==> src/rtl/bidir_arb_pkg.sv <==
// Purpose: shared types and defaults for the bidirectional turnaround arbiter.
// Latency: n/a (types, constants and pure helper functions only).
// Backpressure: n/a.
package bidir_arb_pkg;

    localparam int TURN_CYC_DEF = 2;
    localparam int HOLD_MAX_DEF = 8;

    typedef enum logic [2:0] {
        IDLE    = 3'd0,
        SETUP_A = 3'd1,
        OWN_A   = 3'd2,
        SETUP_B = 3'd3,
        OWN_B   = 3'd4,
        REL     = 3'd5
    } state_t;

    typedef enum logic {
        SIDE_A = 1'b0,
        SIDE_B = 1'b1
    } side_t;

    function automatic side_t other_side(input side_t s);
        return (s == SIDE_A) ? SIDE_B : SIDE_A;
    endfunction

    function automatic state_t setup_of(input side_t s);
        return (s == SIDE_A) ? SETUP_A : SETUP_B;
    endfunction

endpackage

==> src/rtl/bidir_turn_cnt.sv <==
// Purpose: turnaround countdown; load starts a window, done pulses in its last cycle.
// Latency: done is high in the cycle after (load_val) decrements following load.
// Backpressure: none; a new load always restarts the window, count never wraps below 0.
module bidir_turn_cnt (
    input  logic       clk,
    input  logic       rst_n,
    input  logic       load,
    input  logic [3:0] load_val,
    output logic       done
);

    logic [3:0] cnt_q;
    logic       active_q;

    // Count down from the loaded value and stop at zero; active marks a live window.
    always_ff @(posedge clk or negedge rst_n) begin
        if (!rst_n) begin
            cnt_q    <= 4'd0;
            active_q <= 1'b0;
        end else if (load) begin
            cnt_q    <= load_val;
            active_q <= 1'b1;
        end else if (active_q) begin
            if (cnt_q == 4'd0) begin
                active_q <= 1'b0;
            end else begin
                cnt_q <= cnt_q - 4'd1;
            end
        end
    end

    assign done = active_q && (cnt_q == 4'd0);

endmodule

==> src/rtl/bidir_turn_arbiter.sv <==
// Purpose: arbitrates ownership of a shared bidirectional net between sides A and B with turnaround gaps.
// Latency: grant rises TURN_CYC+1 edges after the request is sampled in IDLE; outputs lag state by one edge.
// Backpressure: owner is forced off after HOLD_MAX cycles only if the other side is requesting.
module bidir_turn_arbiter
    import bidir_arb_pkg::*;
#(
    parameter int TURN_CYC = TURN_CYC_DEF,
    parameter int HOLD_MAX = HOLD_MAX_DEF
) (
    input  logic clk,
    input  logic rst_n,
    input  logic req_a,
    input  logic req_b,
    output logic grant_a,
    output logic grant_b,
    output logic oe_a,
    output logic oe_b,
    output logic link_en,
    output logic dir,
    output logic busy
);

    localparam logic [3:0] TURN_LOAD  = 4'(TURN_CYC - 1);
    localparam logic [7:0] HOLD_LIMIT = 8'(HOLD_MAX);

    state_t     state_q, state_d;
    side_t      last_owner_q;
    logic [7:0] hold_q;
    logic       turn_load;
    logic       turn_done;
    logic       own_a_entry;
    logic       own_b_entry;

    bidir_turn_cnt u_turn_cnt (
        .clk      (clk),
        .rst_n    (rst_n),
        .load     (turn_load),
        .load_val (TURN_LOAD),
        .done     (turn_done)
    );

    // Next-state decode; the turnaround window reloads on every SETUP/REL entry.
    always_comb begin
        state_d   = state_q;
        turn_load = 1'b0;
        case (state_q)
            IDLE: begin
                if (req_a && req_b) begin
                    state_d = setup_of(other_side(last_owner_q));
                end else if (req_a) begin
                    state_d = SETUP_A;
                end else if (req_b) begin
                    state_d = SETUP_B;
                end
            end
            SETUP_A: begin
                if (!req_a) begin
                    state_d = IDLE;
                end else if (turn_done) begin
                    state_d = OWN_A;
                end
            end
            SETUP_B: begin
                if (!req_b) begin
                    state_d = IDLE;
                end else if (turn_done) begin
                    state_d = OWN_B;
                end
            end
            OWN_A: begin
                if (!req_a || ((hold_q == HOLD_LIMIT) && req_b)) begin
                    state_d = REL;
                end
            end
            OWN_B: begin
                if (!req_b || ((hold_q == HOLD_LIMIT) && req_a)) begin
                    state_d = REL;
                end
            end
            REL: begin
                // last_owner is the side that just released; offer the net to the other side first.
                if (turn_done) begin
                    if (last_owner_q == SIDE_A) begin
                        if (req_b) begin
                            state_d = SETUP_B;
                        end else if (req_a) begin
                            state_d = SETUP_A;
                        end else begin
                            state_d = IDLE;
                        end
                    end else begin
                        if (req_a) begin
                            state_d = SETUP_A;
                        end else if (req_b) begin
                            state_d = SETUP_B;
                        end else begin
                            state_d = IDLE;
                        end
                    end
                end
            end
            default: state_d = IDLE;
        endcase
        turn_load = (state_d != state_q) &&
                    ((state_d == SETUP_A) || (state_d == SETUP_B) || (state_d == REL));
    end

    assign own_a_entry = (state_q == SETUP_A) && (state_d == OWN_A);
    assign own_b_entry = (state_q == SETUP_B) && (state_d == OWN_B);

    // State register.
    always_ff @(posedge clk or negedge rst_n) begin
        if (!rst_n) begin
            state_q <= IDLE;
        end else begin
            state_q <= state_d;
        end
    end

    // Round-robin memory and saturating hold counter for the current owner.
    always_ff @(posedge clk or negedge rst_n) begin
        if (!rst_n) begin
            last_owner_q <= SIDE_B;
            hold_q       <= 8'd0;
        end else if (own_a_entry) begin
            last_owner_q <= SIDE_A;
            hold_q       <= 8'd0;
        end else if (own_b_entry) begin
            last_owner_q <= SIDE_B;
            hold_q       <= 8'd0;
        end else if ((state_q == OWN_A) || (state_q == OWN_B)) begin
            if (hold_q != HOLD_LIMIT) begin
                hold_q <= hold_q + 8'd1;
            end
        end
    end

    // Registered output decode of the state; reset clears drivers without waiting for a clock.
    always_ff @(posedge clk or negedge rst_n) begin
        if (!rst_n) begin
            grant_a <= 1'b0;
            grant_b <= 1'b0;
            oe_a    <= 1'b0;
            oe_b    <= 1'b0;
            link_en <= 1'b0;
            dir     <= 1'b0;
            busy    <= 1'b0;
        end else begin
            grant_a <= (state_q == OWN_A);
            grant_b <= (state_q == OWN_B);
            oe_a    <= (state_q == OWN_A);
            oe_b    <= (state_q == OWN_B);
            link_en <= (state_q == OWN_A) || (state_q == OWN_B);
            busy    <= (state_q != IDLE);
            if (state_q == OWN_A) begin
                dir <= 1'b0;
            end else if (state_q == OWN_B) begin
                dir <= 1'b1;
            end
        end
    end

endmodule

==> config.mk <==
export PLATFORM = ihp-sg13g2
export DESIGN_NAME = bidir_turn_arbiter
export DESIGN_NICKNAME = d
export VERILOG_FILES = /design/src/rtl/bidir_arb_pkg.sv /design/src/rtl/bidir_turn_cnt.sv /design/src/rtl/bidir_turn_arbiter.sv
export SDC_FILE = /design/constraint.sdc
export NUM_CORES = 1
export LEC_CHECK = 0
export ABC_AREA = 0
export BUFFER_PORTS_ARGS = -buffer_cell sg13g2_buf_4
export CORE_UTILIZATION = 50
export DETAILED_ROUTE_END_ITERATION = 8
export HOLD_SLACK_MARGIN = 0.06
export PLACE_DENSITY = 0.8
export SLEW_MARGIN = 20
export SYNTH_ARGS = -nofsm -noshare
export SYNTH_HDL_FRONTEND = slang
export SYNTH_SLANG_ARGS = --single-unit
==> constraint.sdc <==
create_clock -name clk -period 1.5 [get_ports clk]
set_input_delay 0.075 -clock clk [delete_from_list [all_inputs] [get_ports clk]]
set_output_delay 0.075 -clock clk [all_outputs]
set_load 0.02 [all_outputs]
==> results of run 1 <==
metrics by stage:
| step | hold WS [ns] | setup slack [ns] | power (mW) | util [%] |
|---|---|---|---|---|
| floorplan | 0.172 | 0.379 | 1.72 | - |
| global placement | 0.285 | 0.250 | 1.91 | 56.1 |
| detailed placement | 0.287 | 0.178 | 1.94 | 56.1 |
| CTS | 0.0809 | 0.158 | 2.13 | 57.4 |
| global route | 0.0605 | 0.0374 | 2.24 | 57.4 |
| finish | 0.0890 | 0.119 | 2.12 | 57.4 |
cell usage after synthesis:
master    number  area [um2]
dfrbpq_1      22        1080
nor2_1        15         109
o21ai_1       10        90.7
nand2_1        9        65.3
nor3_1         9        81.6
inv_1          8        43.5
nand2b_1       8        72.6
a21oi_1        6        54.4
a21o_1         5        63.5
nand3_1        5        45.4
xor2_1         5        72.6
buf_1          4        29.0
nand3b_1       4        50.8
nand4_1        4        43.5
or4_1          4        58.1
a221oi_1       3        43.5
a22oi_1        3        32.5
and3_1         3        38.1
xnor2_1        3        43.5
buf_4          2        29.0
nor2b_1        2        18.1
nor4_1         2        21.8
or2_1          2        18.1
mux2_1         1        18.1
nor2_2         1        10.9
nor2b_2        1        12.7
nor4_2         1        21.8
state kept, by name, summed over array words and instances, names as in the netlist:
register / count
state_q: 3
link_en: 1
hold_q: 8
oe_a: 1
u_turn_cnt.cnt_q: 4
dir: 1
busy: 1
u_turn_cnt.active_q: 1
oe_b: 1
last_owner_q: 1
layer usage:
metal | global-route usage (%) | up-vias
Metal1 | - | 552
Metal2 | 14.9 | 488
Metal3 | 7.74 | 67
Metal4 | 0.656 | 2
Metal5 | 0 | -
kinds of logic after synthesis:
group                     after synthesis
AOI/OAI and AO/OA                      27
xor gates and xnor gates                8
buffers and inverters                  14
DFF                                    22
muxes                                   1
and+or+nand+nor                        70
worst max-delay path, stage by stage, from the launching register on:
cell	delay, ns
dfrbpq_1	0.23
nor2b_2	0.14
nand3b_1	0.21
a221oi_1	0.37
and3_1	0.23
a22oi_1	0.08
power breakdown:
group	switching, mW	internal [mW]
registers	0.114	1.09
clock network	0.121	0.0707
logic	0.403	0.322
total	0.638	1.49
area by class of cell:
class,instances,area share [%]
flip-flops and latches,22,43.8
clock inverters,2,0.442
inverters,8,1.77
clock buffers,5,1.84
multi-input cells,106,44.2
repair buffers,17,7.96
worst min path at each step:
stage                                      endpoint   from  slack [ns]
CTS                 u_turn_cnt.cnt_q[2]$_DFFE_PN0P_  rst_n        0.08
floorplan                            busy$_DFF_PN0_  rst_n        0.17
finish              u_turn_cnt.cnt_q[1]$_DFFE_PN0P_  rst_n        0.09
detailed placement  u_turn_cnt.cnt_q[2]$_DFFE_PN0P_  rst_n        0.29
global placement    u_turn_cnt.cnt_q[3]$_DFFE_PN0P_  rst_n        0.29
global route        u_turn_cnt.cnt_q[3]$_DFFE_PN0P_  rst_n        0.06
==> results.md, run 1 <==
- GR Util All Layers: under 10%
- Global-route wire length before repair: roughly 6400 um
- Xor/xnor share of the synthesized area: roughly 5.1%
- Net count, final: 164
- DR top layer: Metal5
- Setup TNS: 0 ns
- Reg2reg setup slack: about 0.12 ns
- Critical Path AT: about 1.5 ns
- Total gr overflow: 0
- N_taps: 0
- RSZ-0062 raised after global routing: false
- Die H: roughly 100 um
- Post_cts resized: 0
- Routed wl Metal4: about 380 um
- Wire length on Metal2: approximately 1900 um
- Synthesis-stage register bit count: 22
- WS Path Type: flip-flop to flip-flop
- Die Wd: ~100 um
- Share of layout cells above drive strength 1: approximately 11%
- Clk pin slew, worst setup/hold paths: 0.07 ns
- H-tree depth: 2
- Clock latency on the worst-skew pair: about 0.2 ns
- Top Ports: 11
- Run status: finished, final reports clean
- Post-synth cell types: 27
- Input/output buffers: 10
- Clock Sinks: 22
- Metal3 WL: between 1500 and 2000 um
- Sequential fraction of the synthesis area: between 40% and 50%
- Antenna Violating Nets Remaining: 0
- FF-to-FF End: u_turn_cnt.cnt_q[0]$_DFFE_PN0P_
- Starting Density: between 50% and 60%
- Mux share of post-synthesis cell area: 0.801%
- Max-slew violations: 0
- Highest Clock Rate: 0.724 GHz
- Avg Cell Area, Syn: 16.0 um2
- Fin Clk Skew: 0.00864 ns
- Max_slew headroom: between 80% and 90%
- Final min period: 1.38 ns
- Multi-input gate area: 1090 um2
- Routability cong.: ~0.49
- Mapped Nets: approximately 150
- Vias in the first global route: 1077
- Clk root buf: buf_2
- Required @ worst endpoint: ~1.6 ns
- FF/Latch Area: 1080 um2
- Synthesized cell area: between 2000 and 2500 um2
- Clock buffer depth: 2
- Cell area power density: around 860 nW/um2
- Largest net degree at the start of global routing: 9
- Drt total wl: 3800 um
- Ys Warns: 1
- Max-fanout violation count: 0
- Final std cell area, no fill: roughly 2500 um2
- Drt drc: 0
- Die area: roughly 10000 um2
- Max Cap Viol: 0
- Commonest non-fill, non-tap cell in the layout: dfrbpq_1
- Critical path origin: u_turn_cnt.active_q$_DFF_PN0_
- Hold crit path type: primary input to async pin
- Cells after Synth: roughly 140
- Cells on worst reg2reg path: 5
- Post-synthesis simple-gate area fraction: 29.5%
- Critical Path End Type: flip-flop
- Total core area: 4290 um2
- Core Rows: 17
- Post-CTS Setup Bufs: 0
- CTS tree: built
- CP startpoint kind: flip-flop
- Drt initial violations: 158
- Inst Count DP: between 150 and 200
- Worst Max-Slew Pin Slew: about 0.37 ns
- Via Count: 1109
- Period Utilization, post-route: between 90% and 100%
- Final hold vios: 0
- Pre-antenna DRT Iters: 4
- Post-DP HPWL: a little over 3000 um
- Max VDD drop: about 6.2 mV
- Fillcell total: 213
- Post-cts hold buffer count: 0
- Wirelength per Cell: approximately 24 um
- Compound-Gate Fraction of Synth Area: ~13%
- Worst Path Max Fanout: 5
- Final cell count without fillers: 160
- RR Startpoint: u_turn_cnt.active_q$_DFF_PN0_
- Vias/cell: 6.93
- N_diodes: 0
- Most frequent cells in the layout: dfrbpq_1, nor2_1, inv_1, o21ai_1, buf_4
- Critical path capture point: u_turn_cnt.cnt_q[0]$_DFFE_PN0P_
- Leak: about 130 nW
- Final setup vio count: 0
- Layout area overhead: 8.57%
- TritonCTS Buffers: 5
- Initial antenna violation count: 0
- Largest family of logic cells by synthesized area: simple AND/OR/NAND/NOR gates
- Placed cell area: about 2400 um2
Power figures use the tool's default switching activity.
==> inputs of run 2 (changes only) <==
- HOLD_SLACK_MARGIN: 0.06 -> 0.15
- SETUP_SLACK_MARGIN: not set -> 0.4
==> results.md, run 2 (same netlist as run 1, synthesis figures left out) <==
- Final cell count without fillers: 193 (was 160)
- GR Util All Layers: 5.96% (was 5.54%)
- Total power: 2.41 mW (was 2.12 mW)
- Pre-antenna DRT Iters: 4 (unchanged)
- Regs by FF count: hold_q x8, u_turn_cnt.cnt_q x4, state_q x3 (unchanged)
- Reg with most FFs: hold_q (unchanged)
- Hold crit path type: primary input to flip-flop (was primary input to async pin)
- Clk root buf: buf_2 (unchanged)
- Final setup vio count: 0 (unchanged)
- Max-slew violations: 0 (unchanged)
- Share of layout cells above drive strength 1: 22.3% (was 11.3%)
- Clk pin slew, worst setup/hold paths: 0.07 ns (about the same)
- Routability cong.: 0.507 (was 0.493)
- Wire length on Metal2: 2050 um (was 1870 um)
- Run status: finished, final reports clean (unchanged)
- Worst Path Max Fanout: 8 (was 5)
- Via Count: 1263 (was 1109)
- Reg2reg setup slack: 0.33 ns (was 0.12 ns)
- Drt drc: 0 (unchanged)
- Hold Path Origin: req_a
- Highest Clock Rate: 0.855 GHz (was 0.724 GHz)
- Grt Metal4 use: 0.844% (was 0.656%)
- N_diodes: 0 (unchanged)
- Total core area: 4290 um2 (unchanged)
- Wirelength per Cell: 22.1 um (was 23.8 um)
- TritonCTS Buffers: 5 (unchanged)
- Critical Path AT: 1.26 ns (was 1.46 ns)
- CP bufs+invs: 3 (was 0)
- Most frequent cells in the layout: buf_1, nor2_1, dfrbpq_1 (was dfrbpq_1, nor2_1, inv_1, o21ai_1, buf_4)
- Total gr overflow: 0 (unchanged)
- Max-fanout violation count: 0 (unchanged)
- WS Path Type: flip-flop to flip-flop (unchanged)
- Cell area power density: 858 nW/um2 (was 864 nW/um2)
- Max FFs per register: 8 (unchanged)
- Starting Density: 52.9% (unchanged)
- RR Startpoint: state_q[1]$_DFF_PN0_ (was u_turn_cnt.active_q$_DFF_PN0_)
- Net Sw Power: 0.741 mW (was 0.638 mW)
- Drt initial violations: 99 (was 158)
- Drt total wl: 4260 um (was 3800 um)
- Pint: 1.67 mW (was 1.49 mW)
- Commonest non-fill, non-tap cell in the layout: buf_1 (was dfrbpq_1)
- Max Cap Viol: 0 (unchanged)
- Critical Path End Type: flip-flop (unchanged)
- Max_slew headroom: 91.1% (was 85.4%)
- Crit path cell chain: buf_4 > buf_1 > a21oi_1 > a221oi_1 > buf_2 > and3_1 > a22oi_1 (was nor2b_2 > nand3b_1 > a221oi_1 > and3_1 > a22oi_1)
- Hold WS: 0.227 ns (was 0.0890 ns)
- FF-to-FF End: u_turn_cnt.cnt_q[0]$_DFFE_PN0P_ (unchanged)
- Sequential power share: 50.6% (was 56.8%)
- Biggest cell delay along the critical path: 0.22 ns (was 0.37 ns)
- Inst Count DP: 154 (was 153)
- Required @ worst endpoint: 1.59 ns (was 1.58 ns)
- Core Rows: 17 (unchanged)
- Input/output buffers: 10 (unchanged)
- RSZ-0062 raised after global routing: true (was false)
- Slowest cell on crit path: dfrbpq_1 (was a221oi_1)
- Antenna Violating Nets Remaining: 0 (unchanged)
- Clock latency on the worst-skew pair: 0.20 ns (about the same)
- Global-route wire length before repair: 6980 um (was 6410 um)
- Die Wd: 102 um (unchanged)
- Fillcell total: 199 (was 213)
- Layout area overhead: 24.0% (was 8.57%)
- Cells on worst reg2reg path: 7 (was 5)
- Clock Power Share: 8.7% (was 9.0%)
- Worst Max-Slew Pin Slew: 0.223 ns (was 0.365 ns)
- Vias/cell: 6.54 (was 6.93)
- WHS Endpoint: u_turn_cnt.cnt_q[2]$_DFFE_PN0P_
- Metal3 Resource Use GR: 8.80% (was 7.74%)
- Worst Hold Depth: 5
- Net count, final: 196 (was 164)
- Post-DP HPWL: 2870 um (was 3020 um)
- Largest net degree at the start of global routing: 9 (unchanged)
- Die H: 102 um (unchanged)
- Setup TNS: 0 ns (unchanged)
- Clock Sinks: 22 (unchanged)
- Routed wl Metal4: 306 um (was 384 um)
- Die area: 10500 um2 (unchanged)
- Combinational power share: 40.7% (was 34.1%)
- H-tree depth: 2 (unchanged)
- Clock buffer depth: 2 (unchanged)
- CTS tree: built (unchanged)
- Top Ports: 11 (unchanged)
- Vias in the first global route: 1185 (was 1077)
- Busiest grt layer: Metal2 (unchanged)
- Final min period: 1.17 ns (was 1.38 ns)
- Initial antenna violation count: 0 (unchanged)
- Fin Clk Skew: 0.0120 ns (was 0.00864 ns)
- CP startpoint kind: flip-flop (unchanged)
- Cell count along the critical path: 7 (was 5)
- Leak: 110 nW (was 129 nW)
- Max VDD drop: 5.03 mV (was 6.20 mV)
- Period Utilization, post-route: 78.0% (was 92.1%)
- Kind of cell adding the most delay to the critical path: buffers and inverters (was simple AND/OR/NAND/NOR gates)
- N_taps: 0 (unchanged)
- Sw frac: 30.7% (was 30.0%)
- Final hold vios: 0 (unchanged)
- Metal3 WL: 1900 um (was 1530 um)
- Grt Metal2 use: 15.2% (was 14.9%)
-- run 2: worst max path at each step --
stage / from / to / slack [ns]
floorplan: u_turn_cnt.cnt_q[0]$_DFFE_PN0P_ / u_turn_cnt.cnt_q[1]$_DFFE_PN0P_ / 0.40
global placement: u_turn_cnt.active_q$_DFF_PN0_ / u_turn_cnt.cnt_q[0]$_DFFE_PN0P_ / 0.30
detailed placement: u_turn_cnt.active_q$_DFF_PN0_ / u_turn_cnt.active_q$_DFF_PN0_ / 0.22
CTS: u_turn_cnt.cnt_q[0]$_DFFE_PN0P_ / u_turn_cnt.cnt_q[2]$_DFFE_PN0P_ / 0.36
global route: hold_q[4]$_DFFE_PN0P_ / u_turn_cnt.cnt_q[0]$_DFFE_PN0P_ / 0.25
finish: state_q[1]$_DFF_PN0_ / u_turn_cnt.cnt_q[0]$_DFFE_PN0P_ / 0.33
-- run 2: metal layers --
| metal | part of all wire (%) | up-vias |
|---|---|---|
| Metal1 | - | 615 |
| Metal2 | 48 | 594 |
| Metal3 | 45 | 54 |
| Metal4 | 7.2 | 0 |
| Metal5 | 0 | - |
-- run 2: worst reg2reg max path, delay by kind of cell (launching register included) --
family / cells / stage delay, ns
AO/OA/AOI/OAI: 3 / 0.30
AND/OR/NAND/NOR: 1 / 0.15
flip-flops: 1 / 0.22
buffers and inverters: 3 / 0.38
-- run 2: per-stage QoR --
step	util [%]	instance area [um2]	worst slack, ns
floorplan	-	2270	0.403
global placement	56.3	2410	0.299
detailed placement	56.3	2410	0.224
CTS	62.5	2680	0.361
global route	65.6	2810	0.249
finish	65.6	2810	0.330
-- run 2: repair_timing --
item,CTS,global route
pin swaps,8,13
setup endpoints to repair,15,16
hold buffers,1,0
resized for setup,11,10
hold endpoints to repair,3,0
setup buffers,18,12
-- run 2: final cells by class --
| cell class | count | area [um2] | area share [%] |
|---|---|---|---|
| clock inverters | 2 | 10.9 | 0.387 |
| repair buffers | 49 | 479 | 17.0 |
| inverters | 8 | 43.5 | 1.55 |
| clock buffers | 6 | 52.6 | 1.87 |
| multi-input cells | 106 | 1130 | 40.2 |
| flip-flops and latches | 22 | 1090 | 38.9 |
-- run 2: power groups by stage --
| stage | Clock (mW) | Sequential, mW | Combinational, mW |
|---|---|---|---|
| 6_report | 0.209 | 1.22 | 0.981 |
| 3_3_place_gp | 0 | 1.21 | 0.698 |
| 5_1_grt | 0.238 | 1.23 | 1.07 |
| 3_5_place_dp | 0 | 1.22 | 0.716 |
| 4_1_cts | 0.215 | 1.20 | 0.860 |
| 2_1_floorplan | 0 | 1.21 | 0.514 |
==> inputs of run 3 (changes only) <==
- PLACE_DENSITY: 0.8 -> 0.83
- clock period: 1.5 -> 1 ns (I/O delays scaled with it)
==> results.md, run 3 (same netlist as run 1, synthesis figures left out) <==
- Drt drc: 0 (unchanged)
- Worst Max-Slew Pin Slew: 0.280 ns (was 0.223 ns)
- Top Ports: 11 (unchanged)
- Vias/cell: 7.12 (was 6.54)
- Final setup vio count: 17 (was 0)
- Clk root buf: buf_2 (unchanged)
- Total core area: 4290 um2 (unchanged)
- Required @ worst endpoint: 1.10 ns (was 1.59 ns)
- Wirelength per Cell: 30.0 um (was 22.1 um)
- Max_slew headroom: 88.8% (was 91.1%)
- Routed wl Metal4: 1440 um (was 306 um)
- N_taps: 0 (unchanged)
- Max-slew violations: 0 (unchanged)
- Initial antenna violation count: 0 (unchanged)
- Highest Clock Rate: 0.801 GHz (was 0.855 GHz)
- WS Path Type: flip-flop to flip-flop (unchanged)
- Pre-antenna DRT Iters: 4 (unchanged)
- Run status: finished, violations left (was finished, final reports clean)
- Max Cap Viol: 0 (unchanged)
- Fillcell total: 159 (was 199)
- Die Wd: 102 um (unchanged)
- Crit path cell chain: nand3b_1 > or4_1 > a21o_1 > a221oi_1 > o21ai_1 (was buf_4 > buf_1 > a21oi_1 > a221oi_1 > buf_2 > and3_1 > a22oi_1)
- FF/Latch Area: 1100 um2 (was 1090 um2)
- Fin Clk Skew: 0.0129 ns (was 0.0120 ns)
- Core Rows: 17 (unchanged)
- CP bufs+invs: 0 (was 3)
- Hold crit path type: primary input to async pin (was primary input to flip-flop)
- Most frequent cells in the layout: buf_1, buf_2, dfrbpq_1, dfrbpq_2 (was buf_1, nor2_1, dfrbpq_1)
- Net count, final: 241 (was 196)
- Regs by FF count: hold_q x8, u_turn_cnt.cnt_q x4, state_q x3 (unchanged)
- Die H: 102 um (unchanged)
- Commonest non-fill, non-tap cell in the layout: buf_1 (unchanged)
- Placed cell area: 2770 um2 (was 2410 um2)
- Period Utilization, post-route: 125% (was 78.0%)
- Antenna Violating Nets Remaining: 0 (unchanged)
- CTS tree: built (unchanged)
- Final hold vios: 0 (unchanged)
- Drt total wl: 7140 um (was 4260 um)
- Kind of cell adding the most delay to the critical path: compound AO/OA/AOI/OAI gates (was buffers and inverters)
- Max FFs per register: 8 (unchanged)
- Clk pin slew, worst setup/hold paths: 0.08 ns (was 0.07 ns)
- Hold WS: 0.283 ns (was 0.227 ns)
- Metal3 WL: 2660 um (was 1900 um)
- Max-fanout violation count: 0 (unchanged)
- Clock buffer depth: 2 (unchanged)
- Final cell count without fillers: 238 (was 193)
- Die area: 10500 um2 (unchanged)
- TritonCTS Buffers: 5 (unchanged)
- Inst Count DP: 198 (was 154)
- Final worst slack: -0.248 ns (was 0.330 ns)
- Failing checks: setup timing
- Input/output buffers: 10 (unchanged)
- Worst Path Max Fanout: 6 (was 8)
- Post-DP HPWL: 3460 um (was 2870 um)
- Max VDD drop: 10.2 mV (was 5.03 mV)
- Final min period: 1.25 ns (was 1.17 ns)
- Drt initial violations: 226 (was 99)
- Clock latency on the worst-skew pair: 0.21 ns (was 0.20 ns)
- GR Util All Layers: 8.38% (was 5.96%)
- N_diodes: 0 (unchanged)
- Routability cong.: 0.503 (was 0.507)
- Critical Path AT: 1.34 ns (was 1.26 ns)
- Starting Density: 52.9% (unchanged)
- Largest net degree at the start of global routing: 9 (unchanged)
- H-tree depth: 2 (unchanged)
- Cell area power density: 1320 nW/um2 (was 858 nW/um2)
- Critical Path End Type: flip-flop (unchanged)
- Reg with most FFs: hold_q (unchanged)
- Final std cell area, no fill: 3310 um2 (was 2810 um2)
- Via Count: 1695 (was 1263)
- Wire length on Metal2: 3000 um (was 2050 um)
- Multi-input gate area: 1180 um2 (was 1130 um2)
- Clock Sinks: 22 (unchanged)
- Global-route wire length before repair: 9540 um (was 6980 um)
- Layout area overhead: 46.2% (was 24.0%)
- Leak: 90.5 nW (was 110 nW)
- Total gr overflow: 0 (unchanged)
- Biggest cell delay along the critical path: 0.27 ns (was 0.22 ns)
- Slowest cell on crit path: a221oi_1 (was dfrbpq_1)
- CP startpoint kind: flip-flop (unchanged)
- Vias in the first global route: 1503 (was 1185)
- Share of layout cells above drive strength 1: 31.5% (was 22.3%)
- RSZ-0062 raised after global routing: true (unchanged)
[run 3: cell types whose count changed in the layout (fill, tap and decap cells not counted), moves of 2 or more]
cell      change
inv_2         +3
nor2_1        -5
dfrbpq_1      -2
buf_1        +29
nand2_1       -3
nor2_2        +5
buf_4         -2
dfrbpq_2      +2
nand2_2       +3
buf_2        +11
inv_1         -3
buf_8         +7
[run 3: area by class of cell]
type	instances	share of cell area, %
clock buffer	6	1.59
clock inverter	2	0.329
inverter	8	1.48
multi-input combinational	106	35.5
sequential	22	33.1
timing repair buffer	94	27.9
[run 3: metrics by stage]
stage               TNS [ns]  total power [mW]  worst slack, ns  utilization (%)
finish                 -2.49              4.39           -0.248             77.3
global route           -3.45              4.57           -0.303             77.3
CTS                   -0.964              3.87           -0.141             73.0
detailed placement    -0.787              3.19           -0.165             64.7
global placement      -0.449              3.12          -0.0991             64.7
floorplan             -0.470              2.63          -0.0914                -
[run 3: final timing paths]
path | from | end | slack (ns) | cells past startpoint
max | state_q[0]$_DFF_PN0_ | u_turn_cnt.cnt_q[3]$_DFFE_PN0P_ | -0.25 | 5
min | rst_n | u_turn_cnt.cnt_q[2]$_DFFE_PN0P_ | 0.28 | 2
max reg2reg | state_q[0]$_DFF_PN0_ | u_turn_cnt.cnt_q[3]$_DFFE_PN0P_ | -0.25 | 5
min reg2reg | dir$_DFFE_PN0P_ | dir$_DFFE_PN0P_ | 0.34 | 2
max in group asynchronous | rst_n | last_owner_q$_DFFE_PN1P_ | 0.45 | 2
min in group clk | req_b | hold_q[1]$_DFFE_PN0P_ | 0.28 | 5
[run 3: layer usage]
| layer | part of all wire [%] | vias up | GRT usage, % |
|---|---|---|---|
| Metal1 | - | 708 | - |
| Metal2 | 42 | 780 | 22.5 |
| Metal3 | 37 | 196 | 10.9 |
| Metal4 | 20 | 11 | 2.06 |
| Metal5 | 0.57 | - | 0 |
[run 3: what timing repair did]
action | CTS | global route
setup endpoints to repair | 22 | 27
pin swaps | 19 | 23
hold endpoints to repair | 6 | 0
gates resized for setup | 33 | 25
hold buffers | 1 | 0
setup buffers | 19 | 12
[run 3: power by group]
part           internal [mW]  switching, mW  total [mW]
Clock                  0.118          0.225       0.343
Combinational           1.11           1.12        2.23
Sequential              1.66          0.146        1.81
